--- config.mk ---
export PLATFORM = ihp-sg13g2
export DESIGN_NAME = bus_mem_responder_flat
export DESIGN_NICKNAME = d
export VERILOG_FILES = /design/src/rtl/bus_pkg.sv /design/src/rtl/bus_mem_responder_if.sv /design/src/rtl/bus_mem_responder_delay.sv /design/src/rtl/bus_mem_responder.sv /design/src/flat_wrapper.sv
export SDC_FILE = /design/constraint.sdc
export NUM_CORES = 1
export LEC_CHECK = 0
export BUFFER_PORTS_ARGS = -buffer_cell sg13g2_buf_2
export CAP_MARGIN = 40
export CORE_MARGIN = 25
export CORE_UTILIZATION = 46
export CTS_CLUSTER_DIAMETER = 100
export DETAILED_ROUTE_END_ITERATION = 6
export HOLD_SLACK_MARGIN = 0.05
export PLACE_DENSITY = 0.87
export REMOVE_ABC_BUFFERS = 1
export SLEW_MARGIN = 0
export SYNTH_ARGS = -nofsm -noshare
export SYNTH_HDL_FRONTEND = slang
export SYNTH_HIERARCHICAL = 1
export SYNTH_SLANG_ARGS = --single-unit
--- constraint.sdc ---
create_clock -name clk -period 2.4 [get_ports clk]
set_clock_uncertainty 0.05 [all_clocks]
set_input_delay 0.12 -clock clk [delete_from_list [all_inputs] [get_ports clk]]
set_output_delay 0.12 -clock clk [all_outputs]
set_load 0.05 [all_outputs]
--- src/rtl/bus_pkg.sv ---
// Shared definitions for the SoC data-bus slave responders: bus widths,
// responder FSM states and the address-window mask helper.
package bus_pkg;

  localparam int BUS_ADDR_W = 32;
  localparam int BUS_DATA_W = 32;
  localparam int BUS_BE_W   = 4;

  typedef enum logic [1:0] {
    IDLE,
    CAPT,
    WAIT,
    RESP
  } bus_resp_state_e;

  // Low-order address bits that index inside a 2**aw byte window.
  function automatic logic [BUS_ADDR_W-1:0] window_mask(int unsigned aw);
    return BUS_ADDR_W'((64'd1 << aw) - 64'd1);
  endfunction

endpackage

--- src/rtl/bus_mem_responder_if.sv ---
// req/gnt/rvalid data-bus port; the master drives requests, the slave
// answers with grant and a single-cycle response.
interface bus_mem_responder_if;
  import bus_pkg::*;

  logic                  req;
  logic [BUS_ADDR_W-1:0] addr;
  logic                  we;
  logic [BUS_BE_W-1:0]   be;
  logic [BUS_DATA_W-1:0] wdata;
  logic                  gnt;
  logic                  rvalid;
  logic [BUS_DATA_W-1:0] rdata;
  logic                  err;

  modport master (
    output req, addr, we, be, wdata,
    input  gnt, rvalid, rdata, err
  );

  modport slave (
    input  req, addr, we, be, wdata,
    output gnt, rvalid, rdata, err
  );

endinterface

--- src/rtl/bus_mem_responder_delay.sv ---
// Response delay down-counter: loaded with LATENCY at grant, decremented
// while waiting; done flags that the next cycle is the response cycle.
module resp_delay_counter #(
  parameter int unsigned LATENCY = 7
) (
  input  logic clk,
  input  logic rst_n,
  input  logic load,
  input  logic dec,
  output logic done
);

  localparam int CNT_W = (LATENCY > 0) ? $clog2(LATENCY + 1) : 1;

  logic [CNT_W-1:0] count;

  // NOTE: clocked state uses non-blocking assignments so every flop samples
  // pre-edge values regardless of process ordering.
  always_ff @(posedge clk) begin
    if (!rst_n) begin
      count <= '0;
    end else if (load) begin
      count <= CNT_W'(LATENCY);
    end else if (dec && count != '0) begin
      count <= count - 1'b1;
    end
  end

  assign done = (count <= CNT_W'(1));

endmodule

--- src/rtl/bus_mem_responder.sv ---
// Single-window memory slave: decodes the window, drives a 1-cycle SRAM/ROM
// and returns one response LATENCY cycles after the inherent read cycle.
module bus_mem_responder
  import bus_pkg::*;
#(
  parameter int unsigned ADDR_WIDTH = 16,
  parameter logic [BUS_ADDR_W-1:0] BASE_ADDR = 32'h1C000000,
  parameter int unsigned LATENCY = 7,
  parameter bit READ_ONLY = 1'b0
) (
  input  logic                  clk,
  input  logic                  rst_n,
  bus_mem_responder_if.slave    bus,
  output logic                  mem_en_o,
  output logic [BUS_BE_W-1:0]   mem_we_o,
  output logic [ADDR_WIDTH-3:0] mem_addr_o,
  output logic [BUS_DATA_W-1:0] mem_wdata_o,
  input  logic [BUS_DATA_W-1:0] mem_rdata_i
);

  localparam logic [BUS_ADDR_W-1:0] WIN_MASK = window_mask(ADDR_WIDTH);

  bus_resp_state_e state, state_n;

  logic                  hit, bad;
  logic                  grant, count_dec, delay_done;
  logic                  we_q, bad_q;
  logic [BUS_DATA_W-1:0] hold;
  logic                  rd_ok;

  assign hit   = (bus.addr & ~WIN_MASK) == BASE_ADDR;
  assign bad   = !hit || (READ_ONLY && bus.we);
  assign rd_ok = !we_q && !bad_q;

  resp_delay_counter #(
    .LATENCY(LATENCY)
  ) u_delay (
    .clk  (clk),
    .rst_n(rst_n),
    .load (grant),
    .dec  (count_dec),
    .done (delay_done)
  );

  always_ff @(posedge clk) begin
    if (!rst_n) state <= IDLE;
    else        state <= state_n;
  end

  // NOTE: the hold register is reset for clean idle outputs; the SRAM array
  // itself is never reset, so a write strobed before reset stays written.
  always_ff @(posedge clk) begin
    if (!rst_n) begin
      we_q  <= 1'b0;
      bad_q <= 1'b0;
      hold  <= '0;
    end else begin
      if (grant) begin
        we_q  <= bus.we;
        bad_q <= bad;
      end
      if (state == CAPT) hold <= mem_rdata_i;
    end
  end

  // NOTE: every output and next-state is defaulted first so no path through
  // the case statement can leave a value unassigned and infer a latch.
  always_comb begin
    state_n     = state;
    grant       = 1'b0;
    count_dec   = 1'b0;
    bus.gnt     = 1'b0;
    bus.rvalid  = 1'b0;
    bus.rdata   = '0;
    bus.err     = 1'b0;
    mem_en_o    = 1'b0;
    mem_we_o    = '0;
    mem_addr_o  = '0;
    mem_wdata_o = '0;

    case (state)
      IDLE: begin
        if (bus.req) begin
          grant       = 1'b1;
          bus.gnt     = 1'b1;
          mem_en_o    = !bad;
          mem_we_o    = (bus.we && !bad) ? bus.be : '0;
          mem_addr_o  = bus.addr[ADDR_WIDTH-1:2];
          mem_wdata_o = bus.wdata;
          state_n     = CAPT;
        end
      end
      CAPT: begin
        if (LATENCY == 0) begin
          // Zero extra latency: the SRAM output is returned as it arrives.
          bus.rvalid = 1'b1;
          bus.err    = bad_q;
          bus.rdata  = rd_ok ? mem_rdata_i : '0;
          state_n    = IDLE;
        end else begin
          count_dec = 1'b1;
          state_n   = delay_done ? RESP : WAIT;
        end
      end
      WAIT: begin
        count_dec = 1'b1;
        if (delay_done) state_n = RESP;
      end
      RESP: begin
        bus.rvalid = 1'b1;
        bus.err    = bad_q;
        bus.rdata  = rd_ok ? hold : '0;
        state_n    = IDLE;
      end
      default: state_n = IDLE;
    endcase
  end

endmodule

--- src/flat_wrapper.sv ---
// flat-port wrapper written by rule: the top's interface ports become plain ports
module bus_mem_responder_flat import bus_pkg::*;
#(
  parameter int unsigned ADDR_WIDTH = 16,
  parameter logic [BUS_ADDR_W-1:0] BASE_ADDR = 32'h1C000000,
  parameter int unsigned LATENCY = 7,
  parameter bit READ_ONLY = 1'b0
)
  (clk, rst_n, mem_en_o, mem_we_o, mem_addr_o, mem_wdata_o, mem_rdata_i, bus_req, bus_addr, bus_we, bus_be, bus_wdata, bus_gnt, bus_rvalid, bus_rdata, bus_err);
  bus_mem_responder_if bus_i ();
  input  logic clk;
  input  logic rst_n;
  output logic mem_en_o;
  output logic [BUS_BE_W-1:0] mem_we_o;
  output logic [ADDR_WIDTH-3:0] mem_addr_o;
  output logic [BUS_DATA_W-1:0] mem_wdata_o;
  input  logic [BUS_DATA_W-1:0] mem_rdata_i;
  input wire logic [$bits(bus_i.req)-1:0] bus_req;
  input wire logic [$bits(bus_i.addr)-1:0] bus_addr;
  input wire logic [$bits(bus_i.we)-1:0] bus_we;
  input wire logic [$bits(bus_i.be)-1:0] bus_be;
  input wire logic [$bits(bus_i.wdata)-1:0] bus_wdata;
  output wire logic [$bits(bus_i.gnt)-1:0] bus_gnt;
  output wire logic [$bits(bus_i.rvalid)-1:0] bus_rvalid;
  output wire logic [$bits(bus_i.rdata)-1:0] bus_rdata;
  output wire logic [$bits(bus_i.err)-1:0] bus_err;
  assign bus_i.req = bus_req;
  assign bus_i.addr = bus_addr;
  assign bus_i.we = bus_we;
  assign bus_i.be = bus_be;
  assign bus_i.wdata = bus_wdata;
  assign bus_gnt = bus_i.gnt;
  assign bus_rvalid = bus_i.rvalid;
  assign bus_rdata = bus_i.rdata;
  assign bus_err = bus_i.err;
  bus_mem_responder #(.ADDR_WIDTH(ADDR_WIDTH), .BASE_ADDR(BASE_ADDR), .LATENCY(LATENCY), .READ_ONLY(READ_ONLY)) u_core (.clk(clk), .rst_n(rst_n), .bus(bus_i), .mem_en_o(mem_en_o), .mem_we_o(mem_we_o), .mem_addr_o(mem_addr_o), .mem_wdata_o(mem_wdata_o), .mem_rdata_i(mem_rdata_i));
endmodule
==> summary.md, run 1 <==
| Metric | Value |
|---|---|
| Status | completed |
| Maximum vdd drop | 0.00584 V |
| Top cell type by total area after synthesis | dfrbpq_1 |
| RSZ-0062 raised after global routing | no |
| CTS tree | done |
| Total track usage | 0.0948 |
| Crit path launch type | register |
| Top cell type's share of synthesized area | 0.457 |
| Slowest CP cell | dfrbpq_1 |
| Layout fillers | 390 |
| CP Max Fanout | 8 |
| Die span in y | 145 um |
| Vias per inst | 4.81 |
| CTS root buf | buf_4 |
| Most used cell, CP | buf_1 |
| Postcts setup bufs | 0 |
| Required @ worst endpoint | 2.23 ns |
| Vias in the first global route | 2892 |
| Fmax | 592 MHz |
| Placeable Area | 0.00858 mm2 |
| Vias | 2691 |
| Inserted Diodes | 0 |
| CTS max path bufs | 2 |
| Final setup viols | 0 |
| Commonest non-fill, non-tap cell in the layout | buf_2 |
| Yosys reg bits | 39 |
| Port Buf Inserts | 187 |
| Synth-to-layout area growth | 61.6% |
| HP Class | in2reg |
| DR DRC count | 0 |
| Avg WL per Cell | 26.5 um |
| Setup TNS | 0 ns |
| Worst slew pin tran | 0.274 ns |
| Prevailing post-synth register cell | dfrbpq_1 |
| CTS clock-pin slew for the worst setup and hold paths | 0.04 ns |
| Post-Route Utilization | 0.788 |
| Hold path depth | 3 |
| Sequential-to-total area share from yosys stat | 0.457 |
| Hold_buf cts | 33 |
| Well Taps | 0 |
| Die ar. | 0.0211 mm2 |
| Tcrit/Tclk final | 0.704 |
| Most frequent cells in the layout | buf_2 (187), and2_1 (80), a21oi_1 (39), dfrbpq_1 (39), tiehi (39) |
| Max_cap viols | 0 |
| Yosys warning total | 5 |
| Hpwl dp | 11.8 mm |
| First-pass GRT wire length | 21.8 mm |
| Leakage power | 162 nW |
| CTS resizes | 0 |
| Max-fanout violation count | 0 |
| Avg Inst Size Synth | 14.7 um2 |
| DRT Pass-1 Iters | 4 |
| Fin nets | 665 |
| Worst slew margin | 0.891 |
| Final hold violations | 0 |
| Initial DRC Count | 178 |
| Die Wd | 145 um |
| Largest net degree at the start of global routing | 9 |
| Synthesized cell area | 0.00418 mm2 |
| Clock Latency Late Sink | 0.22 ns |
| CP peak stage delay | 0.23 ns |
| Top Ports | 190 |
| Top post-synthesis cells by area | dfrbpq_1 (46%), and2_1 (17%), a21oi_1 (8.5%) |
| R2R Setup Slk | 0.95 ns |
| RePlAce Congestion | 0.645 |
| Unique masters post-synth | 25 |
| Row count | 24 |
| Final ANT Viol Nets | 0 |
| CP arrival | 1.52 ns |
| PwrDens | 333 mW/mm2 |
| Initial antenna violation count | 0 |
| H-tree depth | 3 |
| Clock sinks | 39 |
| CTS Buf Count | 9 |
| R2r worst-path depth | 6 |
| Final min period | 1.69 ns |
| Mapped Cells | 285 |
| Critical path type | reg2out |
| CP endpoint kind | output pin |
| GRT overflow | 0 |
| Worst path cell trace | nor2_1 > nand2_1 > inv_1 > buf_1 > buf_1 > buf_1 > and2_1 > buf_2 |
| Final WL | 14.8 mm |
| Share of post-route cells with drive strength above 1 | 0.357 |
| Slew Viols, Final | 0 |
| Initial Util | 0.488 |
-- per-layer routing --
metal / track usage / vias up / wire, um
Metal2: 0.230 / 1191 / 7390
Metal5: 0 / - / 17
Metal3: 0.157 / 49 / 7120
Metal4: 0 / 3 / 294
Metal1: - / 1448 / -
-- flip-flops by register name (all words and copies together), names as in the netlist --
signal / cells
u_core/hold: 32
u_core/u_delay/count: 3
u_core/we_q: 1
u_core/state: 2
u_core/bad_q: 1
-- synthesized netlist by cell type (2+ instances only) --
| library cell | number |
|---|---|
| nor2_1 | 3 |
| o21ai_1 | 2 |
| buf_8 | 6 |
| nor2b_1 | 3 |
| and2_1 | 80 |
| buf_2 | 8 |
| nor4_2 | 2 |
| nand2_1 | 35 |
| nand2b_1 | 36 |
| inv_1 | 11 |
| or2_1 | 2 |
| buf_1 | 3 |
| a21oi_1 | 39 |
| dfrbpq_1 | 39 |
| nor4_1 | 5 |
| tiehi | 2 |
-- cell families after synthesis --
| family | synth area share |
|---|---|
| and+or+nand+nor | 0.370 |
| other | 0.00347 |
| AOI/OAI and AO/OA | 0.0924 |
| buffers and inverters | 0.0742 |
| DFF | 0.457 |
| xor gates and xnor gates | 0.00347 |
-- worst max-delay path, delay by kind of cell (launching register included) --
family | cells | cell delay (ns)
buffers and inverters | 5 | 0.73
AND/OR/NAND/NOR | 3 | 0.34
flip-flops | 1 | 0.23
-- final timing paths --
| path | to | startpoint |
|---|---|---|
| worst min-delay path | u_core/state[0]$_SDFFE_PN0P_ | bus_req |
| worst min register to register | u_core/hold[11]$_SDFFE_PN0P_ | u_core/hold[11]$_SDFFE_PN0P_ |
| worst max register to register | u_core/hold[4]$_SDFFE_PN0P_ | u_core/state[0]$_SDFFE_PN0P_ |
| worst max-delay path | mem_wdata_o[19] | u_core/state[0]$_SDFFE_PN0P_ |
-- per-stage QoR --
| stage | power [W] | worst slack [ns] | hold slack [ns] | area [um2] | std cells |
|---|---|---|---|---|---|
| finish | 0.00226 | 0.709 | 0.0725 | 6760 | 560 |
| detailed placement | 0.00194 | 0.963 | 0.244 | 6090 | 517 |
| CTS | 0.00225 | 0.710 | 0.0657 | 6760 | 560 |
| global route | 0.00237 | 0.546 | 0.0793 | 6760 | 560 |
| floorplan | 0.00170 | 0.607 | 0.157 | 4200 | 304 |
| global placement | 0.00191 | 1.02 | 0.240 | 6090 | 517 |
-- power breakdown --
group / internal, W / switching (W)
combinational: 0.000357 / 0.000521
sequential: 0.00105 / 0.0000514
clock: 0.000139 / 0.000141
total: 0.00154 / 0.000713
-- layout make-up --
cell class | count | area (um2) | share of cell area
Timing Repair Buffer | 246 | 2420 | 0.358
Multi-Input combinational cell | 215 | 1950 | 0.288
Sequential cell | 39 | 1910 | 0.283
Tie cell | 39 | 283 | 0.0419
Clock buffer | 9 | 131 | 0.0193
Inverter | 11 | 59.9 | 0.00885
Clock inverter | 1 | 5.44 | 0.000805
No activity file was read; power rests on OpenSTA's default activity.
==> run 2, diff against run 1 <==
- CORE_UTILIZATION: 46 -> 39
- PLACE_DENSITY: 0.87 -> 0.78
- clock period: 2.4 -> 1.45 ns (I/O delays scaled with it)
==> run 2 against run 1 <==
First-iteration DRC count grew 9.6%. Routed wire length shrank 5.3%. Worst hold slack improved by 0.051 ns. Total power rose by 69%. Largest cell class unchanged. Sequential power is 65% higher.
==> summary.md, run 2 (synthesis gave the netlist of run 1 again) <==
| Metric | Value |
|---|---|
| Final instance area | 0.00691 mm2 (+2.1%) |
| Vias in the first global route | 2763 (-4.5%) |
| CP peak stage delay | 0.24 ns (about the same) |
| Final ANT Viol Nets | 0 (unchanged) |
| Reg with most FFs | u_core/hold |
| Initial Util | 0.399 (-0.0886) |
| R2R Setup Slk | 0.21 ns (-0.74 ns) |
| Max reg flops | 32 (unchanged) |
| Tcrit/Tclk final | 0.928 |
| Final WL | 14.0 mm (-5.3%) |
| Fmax | 743 MHz |
| Layout fillers | 542 (+39%) |
| RePlAce Congestion | 0.618 (-4.2%) |
| Top Ports | 190 (unchanged) |
| DR DRC count | 0 (unchanged) |
| Reg2reg end | u_core/hold[10]$_SDFFE_PN0P_ |
| Worst path cell trace | nor2_1 > nand2_2 > inv_4 > buf_8 > buf_1 > and2_1 > buf_2 |
| Placeable Area | 0.0105 mm2 (+22%) |
| Most frequent cells in the layout | buf_2 (191), and2_1 (80), a21oi_1 (39), dfrbpq_1 (39), tiehi (39) |
| H-tree depth | 3 (unchanged) |
| Vias per inst | 4.62 (-4.0%) |
| Required @ worst endpoint | 1.33 ns (-0.90 ns) |
| CP Max Fanout | 8 (unchanged) |
| Row count | 27 (+13%) |
| Psw | 0.00119 W (+67%) |
| Sw Ratio | 0.313 (-0.00325) |
| Max_cap viols | 0 (unchanged) |
| CTS Buf Count | 9 (unchanged) |
| Hold Crit Endpoint | u_core/bad_q$_SDFFE_PN0P_ |
| Worst hold start | bus_addr[26] |
| R2r startpoint | u_core/state[0]$_SDFFE_PN0P_ |
| CTS root buf | buf_4 |
| Total track usage | 0.0806 (-0.0143) |
| CP endpoint kind | output pin |
| Final setup viols | 0 (unchanged) |
| Hpwl dp | 11.6 mm (-1.9%) |
| Synth-to-layout area growth | 65.1% |
| R2r worst-path depth | 6 (unchanged) |
| Internal power | 0.00261 W (+69%) |
| Slowest CP cell | dfrbpq_1 |
| PwrDens | 551 mW/mm2 (+65%) |
| Commonest non-fill, non-tap cell in the layout | buf_2 |
| Overall power | 0.00380 W (+69%) |
| Final hold violations | 0 (unchanged) |
| Share of post-route cells with drive strength above 1 | 0.372 (+0.0150) |
| Avg WL per Cell | 24.7 um (-6.4%) |
| Well Taps | 0 (unchanged) |
| Status | completed |
| Clock sinks | 39 (unchanged) |
| RSZ-0062 raised after global routing | no |
| Inserted Diodes | 0 (unchanged) |
| Worst slew pin tran | 0.237 ns (-0.0364 ns) |
| Clock Latency Late Sink | 0.23 ns (about the same) |
| First-pass GRT wire length | 20.6 mm (-5.5%) |
| CP arrival | 1.22 ns (-0.30 ns) |
| Die Wd | 154 um (+5.6%) |
| Initial antenna violation count | 0 (unchanged) |
| Vias | 2617 (-2.7%) |
| Sequential fraction of design power | 0.478 (-0.008) |
| Leakage power | 276 nW (+70%) |
| CTS tree | done |
| Clock power frac | 0.124 (about the same) |
| Maximum vdd drop | 0.00912 V (+56%) |
| Pre-CTS WS | 0.227 ns (-0.735 ns) |
| Post-DP Area | 0.00618 mm2 (+1.5%) |
| Largest net degree at the start of global routing | 9 (unchanged) |
| Port Buf Inserts | 187 (unchanged) |
| Initial DRC Count | 195 (+9.6%) |
| CTS clock-pin slew for the worst setup and hold paths | 0.04 ns (about the same) |
| Die span in y | 154 um (+5.6%) |
| Worst slew margin | 0.905 (+0.0145) |
| Crit path launch type | register |
| HP Class | in2reg |
| Final min period | 1.35 ns |
| Comb pwr share | 0.398 (+0.008) |
| DRT Pass-1 Iters | 4 (unchanged) |
| Die ar. | 0.0236 mm2 (+12%) |
| Critical path type | reg2out |
| Fin nets | 672 (+1.1%) |
| Max-fanout violation count | 0 (unchanged) |
| Final WS setup | 0.105 ns (-0.605 ns) |
| Slew Viols, Final | 0 (unchanged) |
| Top Registers | u_core/hold x32, u_core/u_delay/count x3, u_core/state x2 |
| GRT overflow | 0 (unchanged) |
| CTS max path bufs | 2 (unchanged) |
| Post-Route Utilization | 0.659 (-0.129) |
| Hold path depth | 4 (+1) |
[run 2: what timing repair did]
action / 4_1_cts / 5_1_grt
cloned: 0 / 0
setup buffers: 0 / 0
endpoints found under the hold margin: 39 / 0
resized for setup: 2 / 6
setup endpoints to repair: 15 / 34
hold buffers: 35 / 0
[run 2: cell type report]
cell class | count | area (um2) | area share
clock inverters | 1 | 5.44 | 0.000788
clock buffers | 9 | 131 | 0.0189
inverters | 11 | 65.3 | 0.00946
repair buffers | 253 | 2560 | 0.370
tie cells | 39 | 283 | 0.0410
flip-flops and latches | 39 | 1910 | 0.277
multi-input cells | 215 | 1960 | 0.283
[run 2: metal layers]
metal	global-route usage	routed length [um]	vias up
Metal5	0	0	-
Metal4	0	213	0
Metal3	0.134	6750	30
Metal2	0.195	7070	1116
Metal1	-	-	1471
[run 2: how the worst max path moves through the flow]
stage | from | endpoint | slack [ns]
2_1_floorplan | u_core/state[0]$_SDFFE_PN0P_ | u_core/hold[0]$_SDFFE_PN0P_ | -0.34
3_3_place_gp | u_core/state[0]$_SDFFE_PN0P_ | u_core/hold[8]$_SDFFE_PN0P_ | 0.26
3_5_place_dp | u_core/state[0]$_SDFFE_PN0P_ | u_core/hold[8]$_SDFFE_PN0P_ | 0.23
4_1_cts | u_core/state[0]$_SDFFE_PN0P_ | bus_rdata[1] | 0.04
5_1_grt | u_core/state[0]$_SDFFE_PN0P_ | mem_wdata_o[5] | 0.02
6_report | u_core/state[0]$_SDFFE_PN0P_ | mem_wdata_o[1] | 0.10
[run 2: worst max-delay path, delay by kind of cell (launching register included)]
family | cells | cell delay [ns]
AND/OR/NAND/NOR | 3 | 0.35
flip-flops | 1 | 0.24
buffers and inverters | 4 | 0.40
[run 2: stage by stage]
| step | setup TNS, ns | hold WS [ns] | instances |
|---|---|---|---|
| after floorplan | -10.98 | 0.109 | 304 |
| after global placement | 0 | 0.192 | 522 |
| after detailed placement | 0 | 0.192 | 522 |
| after CTS | 0 | 0.113 | 567 |
| after global routing | 0 | 0.158 | 567 |
| final | 0 | 0.123 | 567 |
[run 2: power groups by stage]
stage	Combinational, W	Clock, W	Sequential, W
6_report	0.00151	0.000473	0.00182
5_1_grt	0.00163	0.000530	0.00183
4_1_cts	0.00151	0.000489	0.00181
3_5_place_dp	0.00144	0	0.00183
3_3_place_gp	0.00141	0	0.00182
2_1_floorplan	0.00101	0	0.00180
==> run 3, diff against run 2 <==
--- a/config.mk
+++ b/config.mk
@@ -14,3 +14,3 @@
 export HOLD_SLACK_MARGIN = 0.05
-export PLACE_DENSITY = 0.78
+export PLACE_DENSITY_LB_ADDON = 0.12
 export REMOVE_ABC_BUFFERS = 1
--- a/constraint.sdc
+++ b/constraint.sdc
@@ -4,2 +4,2 @@
 set_output_delay 0.0725 -clock clk [all_outputs]
-set_load 0.05 [all_outputs]
+set_load 0.02 [all_outputs]
==> run 3 against run 2 <==
Critical path depth did not move. Die area did not move. Combinational power fell by 19%. Sequential power barely moved. First-iteration DRC count fell by 39%. Cell area fell by 1.0%. Count of clock-buffer cells in the layout did not move. Non-clock buffer count fell by 3. Largest power group unchanged.
==> summary.md, run 3 (synthesis gave the netlist of run 1 again) <==
| Metric | Value |
|---|---|
| Worst hold start | bus_we |
| Routed wl Metal3 | 6.84 mm (+1.2%) |
| Postcts setup bufs | 0 (unchanged) |
| RSZ-0062 raised after global routing | no |
| Inserted Diodes | 0 (unchanged) |
| Vias in the first global route | 2726 (-1.3%) |
| Final WL | 14.1 mm (+0.16%) |
| Clock sinks | 39 (unchanged) |
| Leakage power | 271 nW (-1.9%) |
| Most frequent cells in the layout | buf_2 (195), and2_1 (80), a21oi_1 (39), tiehi (39), dfrbpq_1 (38) |
| Top Registers | u_core/hold x32, u_core/u_delay/count x3, u_core/state x2 |
| CP peak stage delay | 0.23 ns (about the same) |
| H-tree depth | 3 (unchanged) |
| CTS clock-pin slew for the worst setup and hold paths | 0.04 ns (about the same) |
| Final instance area | 0.00684 mm2 (-1.0%) |
| Metal2 WL | 6.96 mm (-1.4%) |
| First-pass GRT wire length | 19.9 mm (-3.4%) |
| Post-DP Area | 0.00611 mm2 (-1.1%) |
| Vias | 2584 (-1.3%) |
| Status | completed |
| Final setup viols | 0 (unchanged) |
| CTS tree | done |
| Final ANT Viol Nets | 0 (unchanged) |
| Max layer used | Metal4 |
| WL Metal4 | 252 um (+18%) |
| R2R Setup Slk | 0.33 ns (+0.12 ns) |
| Worst path cell trace | nor2_2 > nand2_2 > inv_2 > buf_2 > buf_2 > and2_1 > buf_2 |
| Layout fillers | 574 (+5.9%) |
| Slew Viols, Final | 0 (unchanged) |
| Vias per inst | 4.58 (-0.74%) |
| R2r startpoint | u_core/state[0]$_SDFFE_PN0P_ |
| Final hold violations | 0 (unchanged) |
| Worst slew margin | 0.905 (-0.000907) |
| Post-Route Utilization | 0.652 (-0.00675) |
| Setup TNS | 0 ns (unchanged) |
| Reg with most FFs | u_core/hold |
| CP endpoint kind | output pin |
| Reg2reg end | u_core/hold[28]$_SDFFE_PN0P_ |
| Max-fanout violation count | 0 (unchanged) |
| Placeable Area | 0.0105 mm2 (unchanged) |
| Hold Crit Endpoint | u_core/we_q$_SDFFE_PN0P_ |
| Fin nets | 669 (-0.45%) |
| HP Class | in2reg |
| Most used cell, CP | buf_2 |
| Hold path depth | 3 (-1) |
| Initial Util | 0.399 (unchanged) |
| Largest net degree at the start of global routing | 9 (unchanged) |
| Synth-to-layout area growth | 63.4% |
| Initial antenna violation count | 0 (unchanged) |
| RePlAce Congestion | 0.627 (+1.5%) |
| Die Wd | 154 um (unchanged) |
| CTS max path bufs | 2 (unchanged) |
| Overall power | 0.00351 W (-7.7%) |
| Initial DRC Count | 119 (-39%) |
| Share of post-route cells with drive strength above 1 | 0.379 (+0.00730) |
| GRT overflow | 0 (unchanged) |
| Final min period | 1.31 ns (-0.0339 ns) |
| DRT Pass-1 Iters | 4 (unchanged) |
| CTS root buf | buf_4 |
| CP arrival | 1.19 ns (-0.03 ns) |
| CTS Buf Count | 9 (unchanged) |
| Slowest CP cell | dfrbpq_1 |
| Total track usage | 0.0788 (-0.00181) |
| PwrDens | 514 mW/mm2 (-6.7%) |
| Commonest non-fill, non-tap cell in the layout | buf_2 |
| R2r worst-path depth | 5 (-1) |
| Die span in y | 154 um (unchanged) |
| Maximum vdd drop | 0.00547 V (-40%) |
| Top Ports | 190 (unchanged) |
| Fmax | 763 MHz (+2.6%) |
| Die ar. | 0.0236 mm2 (unchanged) |
| Crit path launch type | register |
| Required @ worst endpoint | 1.33 ns (about the same) |
| Max_cap viols | 0 (unchanged) |
| Crit path from | u_core/state[1]$_SDFFE_PN0P_ |
| Port Buf Inserts | 187 (unchanged) |
| Hpwl dp | 11.6 mm (+0.19%) |
| Worst slew pin tran | 0.239 ns (+0.00227 ns) |
| Critical path type | reg2out |
| Row count | 27 (unchanged) |
| Well Taps | 0 (unchanged) |
| Avg WL per Cell | 24.9 um (+0.69%) |
| DR DRC count | 0 (unchanged) |
| Clock Latency Late Sink | 0.23 ns (about the same) |
| CP Max Fanout | 8 (unchanged) |
| Max reg flops | 32 (unchanged) |
| Tcrit/Tclk final | 0.904 (-0.0234) |
## run 3: cell types whose count changed in the layout (fill, tap and decap cells not counted)
| cell | previous run | this run |
|---|---|---|
| buf_8 | 3 | 0 |
| nor2_2 | 0 | 1 |
| buf_2 | 191 | 195 |
| dfrbpq_2 | 0 | 1 |
| buf_1 | 23 | 20 |
| inv_4 | 1 | 0 |
| dlygate4sd3_1 | 35 | 34 |
| dfrbpq_1 | 39 | 38 |
| inv_2 | 0 | 1 |
| nor2_1 | 3 | 2 |
## run 3: critical path, delay by kind of cell, from the launching register on
family / cells / cell delay (ns)
buf+inv: 4 / 0.44
simple gates: 3 / 0.30
flops: 1 / 0.23
## run 3: how the worst max path moves through the flow
stage,to,cells past startpoint
finish,mem_wdata_o[8],7
global route,mem_wdata_o[8],7
CTS,bus_rdata[1],6
detailed placement,mem_wdata_o[8],7
global placement,mem_wdata_o[28],7
floorplan,u_core/hold[0]$_SDFFE_PN0P_,3
## run 3: metrics by stage
stage	setup WS, ns	hold slack, ns	std cells
finish	0.139	0.0653	564
global route	0.00638	0.0577	564
CTS	0.0181	0.0532	564
detailed placement	0.187	0.186	520
global placement	0.222	0.188	520
floorplan	-0.343	0.109	304
## run 3: final cells by class
cell class,instances,area [um2],area share
tie,39,283,0.0414
clock inverter,1,5.44,0.000796
multi-input combinational,215,1960,0.287
clock buffer,9,131,0.0191
timing repair buffer,250,2480,0.363
sequential,39,1910,0.280
inverter,11,61.7,0.00902
## run 3: power by group
part           total, W  switching (W)  internal, W
combinational   0.00123       0.000619     0.000609
clock          0.000469       0.000240     0.000229
sequential      0.00181      0.0000820      0.00173
## run 3: per-layer routing
| layer | GRT usage | vias to the layer above |
|---|---|---|
| Metal5 | 0 | - |
| Metal2 | 0.185 | 1094 |
| Metal4 | 0.00154 | 0 |
| Metal3 | 0.134 | 31 |
| Metal1 | - | 1459 |
## run 3: timing repair
item | 4_1_cts | 5_1_grt
gates resized for setup | 4 | 11
pin swaps | 0 | 0
endpoints found under the setup margin | 31 | 41
hold buffers | 34 | 0
hold endpoints to repair | 38 | 0
